==> src/rtl/pico_ctrl_core.sv <==
// PicoCtrl execution core: fetches from a combinational ROM and executes
// one conditional write/jump/halt instruction per enabled clock.
module pico_ctrl_core #(
  parameter int ADDR_W = 5,
  parameter int DATA_W = 8
) (
  input  logic              clk,
  input  logic              reset,
  input  logic              en,
  input  logic [6:0]        cond_in,
  input  logic              resume,
  output logic [ADDR_W-1:0] rom_addr,
  input  logic [15:0]       rom_data,
  output logic [DATA_W-1:0] port0_out,
  output logic [DATA_W-1:0] port1_out,
  output logic [DATA_W-1:0] port2_out,
  output logic [DATA_W-1:0] port3_out,
  output logic [3:0]        port_we,
  output logic              retire,
  output logic              halted
);

  typedef enum logic {
    RUN  = 1'b0,
    HALT = 1'b1
  } state_e;

  localparam logic [1:0] ACT_NOP = 2'b00;
  localparam logic [1:0] ACT_WR  = 2'b01;
  localparam logic [1:0] ACT_JMP = 2'b10;
  localparam logic [1:0] ACT_HLT = 2'b11;

  state_e              state_q;
  logic [ADDR_W-1:0]   pc_q;
  logic [DATA_W-1:0]   port_q [4];
  logic [3:0]          port_we_q;
  logic                retire_q;
  logic                halted_q;
  logic [6:0]          sync1_q;
  logic [6:0]          sync2_q;

  logic [7:0]          cvec;
  logic [2:0]          cidx;
  logic                cexp;
  logic [1:0]          act;
  logic [1:0]          ridx;
  logic [DATA_W-1:0]   imm;
  logic                cond_ok;
  logic [ADDR_W-1:0]   pc_inc;
  logic [ADDR_W-1:0]   jmp_tgt;

  // c0 is a constant zero so that i=0,v=0 means "always"
  assign cvec    = {sync2_q, 1'b0};
  assign cidx    = rom_data[15:13];
  assign cexp    = rom_data[12];
  assign act     = rom_data[11:10];
  assign ridx    = rom_data[9:8];
  assign imm     = rom_data[DATA_W-1:0];
  assign cond_ok = (cvec[cidx] == cexp);
  assign pc_inc  = pc_q + ADDR_W'(1);
  assign jmp_tgt = rom_data[ADDR_W-1:0];

  always_ff @(posedge clk) begin
    if (reset) begin
      sync1_q <= '0;
      sync2_q <= '0;
    end else begin
      sync1_q <= cond_in;
      sync2_q <= sync1_q;
    end
  end

  always_ff @(posedge clk) begin
    if (reset) begin
      state_q   <= RUN;
      pc_q      <= '0;
      port_we_q <= '0;
      retire_q  <= 1'b0;
      halted_q  <= 1'b0;
      for (int k = 0; k < 4; k++) begin
        port_q[k] <= '0;
      end
    end else begin
      port_we_q <= '0;
      retire_q  <= 1'b0;
      unique case (state_q)
        RUN: begin
          if (en) begin
            retire_q <= 1'b1;
            pc_q     <= pc_inc;
            unique case (act)
              ACT_WR: begin
                if (cond_ok) begin
                  port_q[ridx] <= imm;
                  port_we_q    <= 4'b0001 << ridx;
                end
              end
              ACT_JMP: begin
                if (cond_ok) begin
                  pc_q <= jmp_tgt;
                end
              end
              ACT_HLT: begin
                if (cond_ok) begin
                  state_q  <= HALT;
                  halted_q <= 1'b1;
                end
              end
              ACT_NOP: ;
              default: ;
            endcase
          end
        end
        HALT: begin
          if (resume) begin
            state_q  <= RUN;
            halted_q <= 1'b0;
          end
        end
        default: ;
      endcase
    end
  end

  assign rom_addr  = pc_q;
  assign port0_out = port_q[0];
  assign port1_out = port_q[1];
  assign port2_out = port_q[2];
  assign port3_out = port_q[3];
  assign port_we   = port_we_q;
  assign retire    = retire_q;
  assign halted    = halted_q;

endmodule

==> config.mk <==
export PLATFORM = ihp-sg13g2
export DESIGN_NAME = pico_ctrl_core
export DESIGN_NICKNAME = d
export VERILOG_FILES = /design/src/rtl/pico_ctrl_core.sv
export SDC_FILE = /design/constraint.sdc
export NUM_CORES = 1
export LEC_CHECK = 0
export ABC_AREA = 1
export BUFFER_PORTS_ARGS = -buffer_cell sg13g2_buf_4
export CAP_MARGIN = 20
export CORE_MARGIN = 18
export CORE_UTILIZATION = 55
export CTS_CLUSTER_DIAMETER = 120
export DETAILED_ROUTE_END_ITERATION = 10
export PLACE_DENSITY = 0.88
export SLEW_MARGIN = 10
export SYNTH_ARGS = -nofsm -noshare
export SYNTH_HDL_FRONTEND = slang
export SYNTH_SLANG_ARGS = --single-unit
==> constraint.sdc <==
create_clock -name clk -period 2.55 [get_ports clk]
set_input_delay 0.1275 -clock clk [delete_from_list [all_inputs] [get_ports clk]]
set_output_delay 0.1275 -clock clk [all_outputs]
set_load 0.005 [all_outputs]
==> results of run 1 <==
through the flow:
step | power, mW | instance area [um^2] | utilization [%]
6_report | 2.13 | 6550 | 83.5
5_1_grt | 2.20 | 6550 | 83.5
4_1_cts | 2.14 | 6550 | 83.5
3_5_place_dp | 1.38 | 5930 | 75.6
3_3_place_gp | 1.37 | 5930 | 75.6
2_1_floorplan | 1.33 | 4950 | -
worst paths after layout:
| check | to | from | slack, ns | cells after the start |
|---|---|---|---|---|
| max reg2reg | port_q[3][1] | sync2_q[5] | 0.99 | 13 |
| max | port_q[3][1] | sync2_q[5] | 0.99 | 13 |
| min reg2reg | sync2_q[0] | sync1_q[0] | 0.26 | 1 |
| min | retire | en | 0.02 | 3 |
timing repair:
item,in CTS,in global routing
resized for setup,0,0
hold endpoints to repair,15,0
hold buffers,12,0
endpoints found under the setup margin,0,0
layer usage:
| layer | part of all wire, % | up-vias | track usage [%] | routed length, um |
|---|---|---|---|---|
| Metal1 | - | 1148 | - | - |
| Metal2 | 56 | 992 | 25.5 | 5540 |
| Metal3 | 41 | 55 | 12.9 | 4000 |
| Metal4 | 3.4 | 0 | 0.0897 | 338 |
| Metal5 | 0 | - | 0 | 0 |
power by group through the flow:
stage	clock network (mW)	logic [mW]	registers [mW]
6_report	0.747	0.119	1.26
5_1_grt	0.804	0.130	1.26
4_1_cts	0.759	0.114	1.26
3_5_place_dp	0	0.103	1.27
3_3_place_gp	0	0.0991	1.27
2_1_floorplan	0	0.0527	1.27
registers in the layout, indices dropped and copies added (netlist names):
| name | count |
|---|---|
| rom_addr | 5 |
| sync2_q | 7 |
| retire | 1 |
| halted | 1 |
| state_q | 1 |
| port_we | 4 |
| sync1_q | 7 |
| port_q | 32 |
synthesized netlist by cell type, types with 3 or more instances:
| library cell | number |
|---|---|
| a21oi_1 | 9 |
| buf_1 | 3 |
| buf_8 | 3 |
| dfrbpq_1 | 58 |
| inv_1 | 32 |
| nand2_1 | 21 |
| nand2_2 | 9 |
| nand2b_1 | 3 |
| nand3_1 | 35 |
| nand4_1 | 5 |
| nor2_1 | 10 |
| nor2_2 | 3 |
| nor2b_1 | 16 |
| o21ai_1 | 35 |
| xnor2_1 | 3 |
logic make-up (layout without fill, tap and decap cells):
logic type / after synthesis / after routing / share of synthesized area [%]
AO/OA/AOI/OAI: 44 / 44 / 8.80
flip-flops: 58 / 58 / 62.7
XOR/XNOR: 3 / 3 / 0.960
other: 1 / 58 / 0.160
AND/OR/NAND/NOR: 104 / 104 / 20.4
buffers and inverters: 43 / 153 / 7.04
cell type report:
class,count,area [um^2]
clock buffers,17,392
clock inverters,6,32.7
fillers,289,1300
inverters,34,189
multi-input cells,151,1370
flip-flops and latches,58,2840
tie cells,58,421
repair buffers,96,1310
worst reg2reg max path: cells and delay by family (launching register included):
kind	cells	stage delay (ns)
buf+inv	3	0.43
flops	1	0.17
simple gates	9	0.80
compound gates	1	0.05
==> parameters.txt, run 1 <==
Parameter                              Value

Run status
  Status ... finished, violations left
  Violations in the final reports ... fanout limit

Yosys
  Share of the synthesized area in the top cell type ... 62.7%
  Netlist area before placement ... 4530 um^2
  Register area share after synthesis ... 62.7%
  Ranking of synthesized cells by area ... dfrbpq_1, nand3_1, o21ai_1, inv_1, nand2_1
  Cell count after synthesis ... 253
  Number of library cell types mapped by synthesis ... 21
  Syn Area/Cell ... 17.9 um^2
  Synth warn ... 1
  Flip-flop and latch count after synthesis ... 58
  Main synth FF type ... dfrbpq_1
  Post-synth top area cell ... dfrbpq_1

Cells and area
  Share of cells above drive strength 1 ... 23.8%
  Total Nets Final ... 443
  Commonest non-fill, non-tap cells in the layout ... buf_4, dfrbpq_1, tiehi
  Antenna Diode Count ... 0
  Synthesis-to-layout area growth ... 44.4%
  Most common cell after layout, fill and taps aside ... buf_4
  Non-filler cells, final ... 420

STA
  Setup violation total in the final timing report ... 0
  Number of max-fanout violations in the final report ... 1
  Final clock period utilization by the worst path ... 61.3%
  Setup Skew ... 0.00441 ns
  Worst Max-Slew Pin Slew ... 0.240 ns
  Final number of hold-violating endpoints ... 0
  Normalized max-slew margin ... 90.4%
  Clock period minus worst slack ... 1.56 ns
  Final slew viol count ... 0
  Worst hold slack ... 0.0190 ns
  Post-route setup TNS ... 0 ns
  Upper clock frequency limit ... 0.640 GHz
  PnR worst setup slack ... 0.987 ns
  RSZ-0062 raised after global routing ... false

Floorplan
  Ports placed on the boundary ... 70
  Cell Rows ... 23
  Tap cell instance count ... 0
  Initial Util ... 57.8%
  Die span in x ... 127 um
  Core ar. ... 7850 um^2
  Die Span Y ... 127 um
  Full die area ... 16100 um^2

Detailed routing
  Iteration-0 DRC Markers ... 237
  Final ANT Viol Nets ... 0
  Total Routed Length ... 9880 um
  Routed vias/inst ... 5.23
  Via Count ... 2195
  DRC violations left ... 0
  WL/cell ... 23.5 um
  Pre-Repair DR Iteration Count ... 4

Setup path
  Critical Path Sink Type ... register
  Family of cells with the greatest summed delay on the critical path ... simple AND/OR/NAND/NOR gates
  Max incr delay on CP ... 0.20 ns
  WP buf/inv ... 3
  Cells along the critical path ... nand2b_1, nand3b_1, nand2_1, nand3_1, nand2_2, nand2_2, inv_2, nand3_1, nand2_2, buf_1, buf_1, nand2_1, o21ai_1
  Worst Path Arrival ... 1.76 ns
  Startpoint class of the critical path ... register
  Highest net fanout along the worst path ... 8
  Required time reported for the critical path endpoint ... 2.75 ns
  Path type of the worst setup path ... register to register
  Slowest library cell on the worst path ... buf_1
  Crit-path most repeated cell ... nand2_2

Placed design
  Final HPWL from detailed placement ... 7250 um
  Number of cells after detailed placement ... 385
  Number of port buffers ... 69
  Final weighted congestion in routability-driven placement ... 0.491
  Post-Place Worst Slack ... 0.986 ns

CTS
  CTS buffer count ... 17
  CTS sink cnt ... 58
  H-tree depth ... 4
  CTS tree ... done
  Number of post-CTS setup repair buffers ... 0
  Master cell of the clock root buffer ... buf_4
  Clock transition at the registers of the reported paths ... 0.03 ns
  Number of buffers between clock root and the deepest sink ... 2
  Worst-Skew Late Latency ... 0.33 ns

Power and ir drop
  Net Sw Power ... 338 uW
  Logic pwr share ... 5.6%
  Switching share of total power ... 15.9%
  Cell-internal power ... 1.79 mW
  Pwr/cell area ... 325 nW/um^2
  Share of power burned in registers ... 59.3%
  Maximum vdd ir drop ... 4860 uV
  LEAKAGE ... 137 nW
  Clock share of power ... 35.1%

Global route
  Largest net degree at the start of global routing ... 17
  Via count of the first global-routing pass ... 2264
  First-pass GRT wire length ... 15500 um
  Total routing resource utilization after global routing ... 9.20%
  Number of antenna violations at the first check in global routing ... 0
  Global route total overflow ... 0

Hold path
  Classification of the worst-slack hold path ... primary input to register

Run
  Maximum Capacitance Violations ... 0
No activity file was read; power rests on OpenSTA's default activity.
==> run 2: changes to the inputs <==
--- a/config.mk
+++ b/config.mk
@@ -9,10 +9,10 @@
 export BUFFER_PORTS_ARGS = -buffer_cell sg13g2_buf_4
 export CAP_MARGIN = 20
 export CORE_MARGIN = 18
-export CORE_UTILIZATION = 55
+export CORE_UTILIZATION = 48
 export CTS_CLUSTER_DIAMETER = 120
 export DETAILED_ROUTE_END_ITERATION = 10
-export PLACE_DENSITY = 0.88
+export PLACE_DENSITY = 0.82
 export SLEW_MARGIN = 10
 export SYNTH_ARGS = -nofsm -noshare
 export SYNTH_HDL_FRONTEND = slang
==> constraint.sdc (replaced) <==
create_clock -name clk -period 1.35 [get_ports clk]
set_input_delay 0.0675 -clock clk [delete_from_list [all_inputs] [get_ports clk]]
set_output_delay 0.0675 -clock clk [all_outputs]
set_load 0.005 [all_outputs]
==> parameters.txt, run 2 (same netlist as run 1, synthesis figures left out) <==
Parameter                              Value

Floorplan
  Die Span Y ... 133 um (+5.0%)
  Die span in x ... 133 um (+5.0%)
  Ports placed on the boundary ... 70 (unchanged)
  Tap cell instance count ... 0 (unchanged)
  Core ar. ... 9120 um^2 (+16%)
  Full die area ... 17700 um^2 (+10%)
  Initial Util ... 49.7% (-8.1 points)
  Cell Rows ... 25 (+8.7%)

Cells and area
  Share of cells above drive strength 1 ... 24.2% (+0.38 points)
  Top register by number of flip-flops ... port_q
  Total of fill cells in the finished design ... 409 (+42%)
  Commonest non-fill, non-tap cells in the layout ... buf_4, dfrbpq_1, tiehi
  Antenna Diode Count ... 0 (unchanged)
  Max reg flops ... 32 (unchanged)
  Most common cell after layout, fill and taps aside ... buf_4
  Largest registers ... port_q x32, sync1_q x7, sync2_q x7
  Synthesis-to-layout area growth ... 47.9%
  Total Nets Final ... 457 (+3.2%)
  Non-filler cells, final ... 434 (+3.3%)

Detailed routing
  Pre-Repair DR Iteration Count ... 4 (unchanged)
  Metal2 Wirelength ... 5620 um (+1.4%)
  Via Count ... 2174 (-0.96%)
  Metal3 wirelength from detailed routing ... 3730 um (-6.9%)
  Metal4 routed WL ... 310 um (-8.3%)
  DRC violations left ... 0 (unchanged)
  WL/cell ... 22.2 um (-5.4%)
  Iteration-0 DRC Markers ... 99 (-58%)
  Final ANT Viol Nets ... 0 (unchanged)
  Total Routed Length ... 9650 um (-2.3%)
  Routed vias/inst ... 5.01 (-4.2%)

STA
  Worst hold slack ... 0.0309 ns (+0.0119 ns)
  Setup Skew ... 0.00819 ns (+0.00378 ns)
  Final number of hold-violating endpoints ... 0 (unchanged)
  Post-route setup TNS ... 0 ns (unchanged)
  Final slew viol count ... 0 (unchanged)
  Upper clock frequency limit ... 0.808 GHz (+26%)
  Number of max-fanout violations in the final report ... 1 (unchanged)
  Worst Max-Slew Pin Slew ... 0.215 ns (-0.0254 ns)
  RSZ-0062 raised after global routing ... false
  Normalized max-slew margin ... 91.4% (+1.0 points)
  Final clock period utilization by the worst path ... 91.7% (+30 points)
  Setup violation total in the final timing report ... 0 (unchanged)
  Clock period minus worst slack ... 1.24 ns (-0.325 ns)

CTS
  H-tree depth ... 4 (unchanged)
  CTS buffer count ... 17 (unchanged)
  CTS tree ... done
  CTS sink cnt ... 58 (unchanged)
  Clock transition at the registers of the reported paths ... 0.03 ns (about the same)
  Master cell of the clock root buffer ... buf_4
  Worst-Skew Late Latency ... 0.33 ns (about the same)
  Number of buffers between clock root and the deepest sink ... 2 (unchanged)

Setup path
  Worst r2r path cells ... 12 (-1)
  Critical Path Sink Type ... register
  Required time reported for the critical path endpoint ... 1.54 ns (-1.21 ns)
  Worst Path Arrival ... 1.43 ns (-0.33 ns)
  Highest net fanout along the worst path ... 6 (-2)
  Startpoint class of the critical path ... register
  Path type of the worst setup path ... register to register

Run status
  Status ... finished, violations left
  Violations in the final reports ... fanout limit

Placed design
  Number of port buffers ... 69 (unchanged)
  Number of cells after detailed placement ... 387 (+0.52%)
  Final weighted congestion in routability-driven placement ... 0.484 (-1.3%)
  Final HPWL from detailed placement ... 7030 um (-3.0%)

Global route
  Total routing resource utilization after global routing ... 7.82% (-1.4 points)
  Global route total overflow ... 0 (unchanged)
  Largest net degree at the start of global routing ... 17 (unchanged)
  Number of antenna violations at the first check in global routing ... 0 (unchanged)
  Via count of the first global-routing pass ... 2086 (-7.9%)
  First-pass GRT wire length ... 14500 um (-6.1%)

Hold path
  Classification of the worst-slack hold path ... primary input to register
  Cells on Worst Hold Path ... 3 (unchanged)

Power and ir drop
  LEAKAGE ... 203 nW (+48%)
  Pwr/cell area ... 599 nW/um^2 (+84%)
  Maximum vdd ir drop ... 6990 uV (+44%)

Run
  Maximum Capacitance Violations ... 0 (unchanged)
[run 2: final timing paths]
kind | from | end | slack, ns
worst max-delay path | sync2_q[4] | port_q[0][5] | 0.11
worst min register to register | sync1_q[5] | sync2_q[5] | 0.26
worst max register to register | sync2_q[4] | port_q[0][5] | 0.11
worst min-delay path | rom_data[2] | port_q[2][2] | 0.03
[run 2: layer usage]
layer / share of wire, % / global-route usage (%)
Metal5: 0 / 0
Metal4: 3.2 / 0
Metal3: 39 / 10.7
Metal2: 58 / 22.0
[run 2: repair_timing]
item	4_1_cts	5_1_grt
hold buffers	15	1
hold endpoints to repair	16	2
setup buffers	0	8
setup endpoints to repair	0	18
gates resized for setup	0	5
[run 2: critical path, cell delays in order, from the launching register on]
cell and delay (ns):
dfrbpq_1 0.17, inv_1 0.03, nand2_1 0.06, nand3_1 0.06
nand3_1 0.10, nand2_1 0.06, nand2_2 0.05, nand2_2 0.07
nand2_2 0.08, nor2_2 0.10, nand2_2 0.11, buf_1 0.12
o21ai_1 0.10
[run 2: stage by stage]
| stage | cell area [um^2] | worst slack (ns) | power (mW) | utilization [%] |
|---|---|---|---|---|
| after floorplan | 4950 | 0.192 | 2.50 | - |
| after global placement | 5940 | 0.141 | 2.60 | 65.2 |
| after CTS | 6610 | 0.0587 | 4.02 | 72.5 |
| final | 6710 | 0.112 | 4.02 | 73.6 |
| after global routing | 6710 | 0.00521 | 4.15 | 73.6 |
| after detailed placement | 5940 | 0.0740 | 2.60 | 65.2 |
[run 2: cell type report]
cell class | instances | area (um^2) | share of cell area [%]
flip-flops and latches | 58 | 2840 | 42.4
repair buffers | 110 | 1460 | 21.8
multi-input cells | 151 | 1370 | 20.4
tie cells | 58 | 421 | 6.28
clock buffers | 17 | 392 | 5.84
inverters | 34 | 189 | 2.81
clock inverters | 6 | 32.7 | 0.487
[run 2: power breakdown]
part           total, mW  switching [mW]  internal [mW]
combinational      0.239           0.118          0.121
sequential          2.39          0.0141           2.37
clock               1.39           0.490          0.903
==> run 3: changes to the inputs <==
--- a/config.mk
+++ b/config.mk
@@ -12,8 +12,9 @@
 export CORE_UTILIZATION = 48
 export CTS_CLUSTER_DIAMETER = 120
 export DETAILED_ROUTE_END_ITERATION = 10
+export GPL_TIMING_DRIVEN = 0
 export PLACE_DENSITY = 0.82
-export SLEW_MARGIN = 10
+export SLEW_MARGIN = 30
 export SYNTH_ARGS = -nofsm -noshare
 export SYNTH_HDL_FRONTEND = slang
 export SYNTH_SLANG_ARGS = --single-unit
==> parameters.txt, run 3 (same netlist as run 1, synthesis figures left out) <==
Parameter                              Value

Run status
  Status ... finished, violations left
  Violations in the final reports ... fanout limit, setup timing

Placed design
  Final HPWL from detailed placement ... 7070 um (+0.57%)
  Final weighted congestion in routability-driven placement ... 0.485 (about the same)
  Number of cells after detailed placement ... 389 (+0.52%)
  Number of port buffers ... 69 (unchanged)

STA
  Final slew viol count ... 0 (unchanged)
  Post-route setup TNS ... -0.0878 ns (-0.0878 ns)
  Setup violation total in the final timing report ... 6 (+6)
  Number of max-fanout violations in the final report ... 1 (unchanged)
  Final clock period utilization by the worst path ... 103% (+11 points)
  Normalized max-slew margin ... 91.0% (-0.48 points)
  Upper clock frequency limit ... 0.721 GHz (-11%)
  Worst Max-Slew Pin Slew ... 0.227 ns (+0.0120 ns)
  Final number of hold-violating endpoints ... 0 (unchanged)
  PnR worst setup slack ... -0.0366 ns (-0.149 ns)
  Clock period minus worst slack ... 1.39 ns (+0.149 ns)
  Setup Skew ... 0.00780 ns (-0.000394 ns)
  RSZ-0062 raised after global routing ... true

Setup path
  Required time reported for the critical path endpoint ... 1.54 ns (about the same)
  Critical Path Source ... sync2_q[4]
  Critical path destination ... port_q[2][6]
  Highest net fanout along the worst path ... 8 (+2)
  Path type of the worst setup path ... register to register
  Endpoint of the worst register-to-register path ... port_q[2][6]
  Worst Path Arrival ... 1.58 ns (+0.15 ns)
  Startpoint class of the critical path ... register
  Worst r2r path cells ... 15 (+3)
  Setup slack of the most critical reg-to-reg path ... -0.04 ns (-0.15 ns)
  Critical Path Sink Type ... register
  Launching point of the worst reg2reg path ... sync2_q[4]

Floorplan
  Ports placed on the boundary ... 70 (unchanged)
  Initial Util ... 49.7% (unchanged)
  Cell Rows ... 25 (unchanged)
  Core ar. ... 9120 um^2 (unchanged)
  Die Span Y ... 133 um (unchanged)
  Full die area ... 17700 um^2 (unchanged)
  Tap cell instance count ... 0 (unchanged)
  Die span in x ... 133 um (unchanged)

Global route
  Largest net degree at the start of global routing ... 17 (unchanged)
  Number of antenna violations at the first check in global routing ... 0 (unchanged)
  Global route total overflow ... 0 (unchanged)
  First-pass GRT wire length ... 15100 um (+3.7%)
  Via count of the first global-routing pass ... 2295 (+10%)
  Total routing resource utilization after global routing ... 7.93% (+0.12 points)

CTS
  Clock transition at the registers of the reported paths ... 0.03 ns (about the same)
  H-tree depth ... 4 (unchanged)
  CTS sink cnt ... 58 (unchanged)
  Master cell of the clock root buffer ... buf_4
  CTS buffer count ... 17 (unchanged)
  Number of buffers between clock root and the deepest sink ... 2 (unchanged)
  Worst-Skew Late Latency ... 0.33 ns (about the same)
  CTS tree ... done

Power and ir drop
  LEAKAGE ... 197 nW (-2.5%)
  Maximum vdd ir drop ... 4810 uV (-31%)
  Pwr/cell area ... 575 nW/um^2 (-4.1%)
  Total power ... 4.06 mW (+0.95%)

Cells and area
  Total Nets Final ... 469 (+2.6%)
  Max reg flops ... 32 (unchanged)
  Top register by number of flip-flops ... port_q
  Core Util, Final ... 77.4% (+3.8 points)
  Non-filler cells, final ... 446 (+2.8%)
  Commonest non-fill, non-tap cells in the layout ... buf_4, dfrbpq_1, tiehi
  Antenna Diode Count ... 0 (unchanged)
  Share of cells above drive strength 1 ... 26.7% (+2.5 points)
  Synthesis-to-layout area growth ... 55.6%
  Most common cell after layout, fill and taps aside ... buf_4
  Largest registers ... port_q x32, sync1_q x7, sync2_q x7

Detailed routing
  Final ANT Viol Nets ... 0 (unchanged)
  Routed vias/inst ... 5.19 (+3.6%)
  Via Count ... 2315 (+6.5%)
  Total Routed Length ... 10500 um (+9.1%)
  WL/cell ... 23.6 um (+6.2%)
  DRC violations left ... 0 (unchanged)
  Iteration-0 DRC Markers ... 116 (+17%)
  Pre-Repair DR Iteration Count ... 4 (unchanged)

Run
  Maximum Capacitance Violations ... 0 (unchanged)

Hold path
  Classification of the worst-slack hold path ... primary input to register
-- run 3: changes by cell type in the layout (fill, tap and decap cells not counted), sizes merged --
| cell | delta |
|---|---|
| dlygate4sd3 | +2 |
| buf | +10 |
-- run 3: area by class of cell --
| cell class | count | area [um^2] |
|---|---|---|
| fillers | 346 | 2060 |
| repair buffers | 113 | 1650 |
| flip-flops and latches | 58 | 2840 |
| clock buffers | 17 | 392 |
| inverters | 34 | 194 |
| multi-input cells | 151 | 1390 |
| clock inverters | 6 | 32.7 |
| tie cells | 58 | 421 |
| plain buffers | 9 | 140 |
-- run 3: how the worst min path moves through the flow --
stage	from	endpoint	slack, ns	cells after the start
floorplan	cond_in[0]	sync1_q[0]	0.16	1
global placement	cond_in[0]	sync1_q[0]	0.22	2
global route	rom_data[2]	port_q[0][2]	0.02	3
detailed placement	cond_in[3]	sync1_q[3]	0.22	2
CTS	rom_data[2]	port_q[1][2]	0.01	3
finish	rom_data[2]	port_q[1][2]	0.02	3
-- run 3: worst max-delay path: stages (launching register included) --
cell      delay, ns
dfrbpq_1       0.17
inv_1          0.05
nand2_2        0.05
nand3_1        0.05
nand3_1        0.10
nand2_1        0.06
nand2_2        0.05
nand2_2        0.06
nand2_2        0.07
buf_8          0.09
inv_4          0.03
nand3_1        0.09
buf_4          0.12
buf_8          0.08
buf_16         0.07
o21ai_1        0.11
-- run 3: where the power goes --
part,switching [mW],internal [mW],total [mW]
sequential,0.0144,2.37,2.39
combinational,0.125,0.138,0.263
clock,0.504,0.903,1.41
-- run 3: per-stage QoR --
stage,instance area [um^2],worst slack [ns],hold slack (ns)
2_1_floorplan,4950,0.192,0.158
4_1_cts,6830,0.0147,0.0142
6_report,7060,-0.0366,0.0225
3_5_place_dp,6020,-0.265,0.222
5_1_grt,7060,-0.140,0.0154
3_3_place_gp,5950,0.0271,0.221
-- run 3: routing by layer --
metal   wire length [um]  part of all wire [%]  GRT usage [%]  vias up
Metal1                 -                     -              -     1198
Metal2              5830                    55           20.6     1022
Metal3              4090                    39           11.9       86
Metal4               572                   5.4          0.294        9
Metal5                38                  0.36              0        -
-- run 3: what timing repair did --
action                                  CTS  global route
hold buffers                             18             0
gates resized for setup                  10            18
pin swaps                                 2            10
endpoints found under the hold margin    26             0
setup buffers                             6            10
endpoints found under the setup margin   35            37
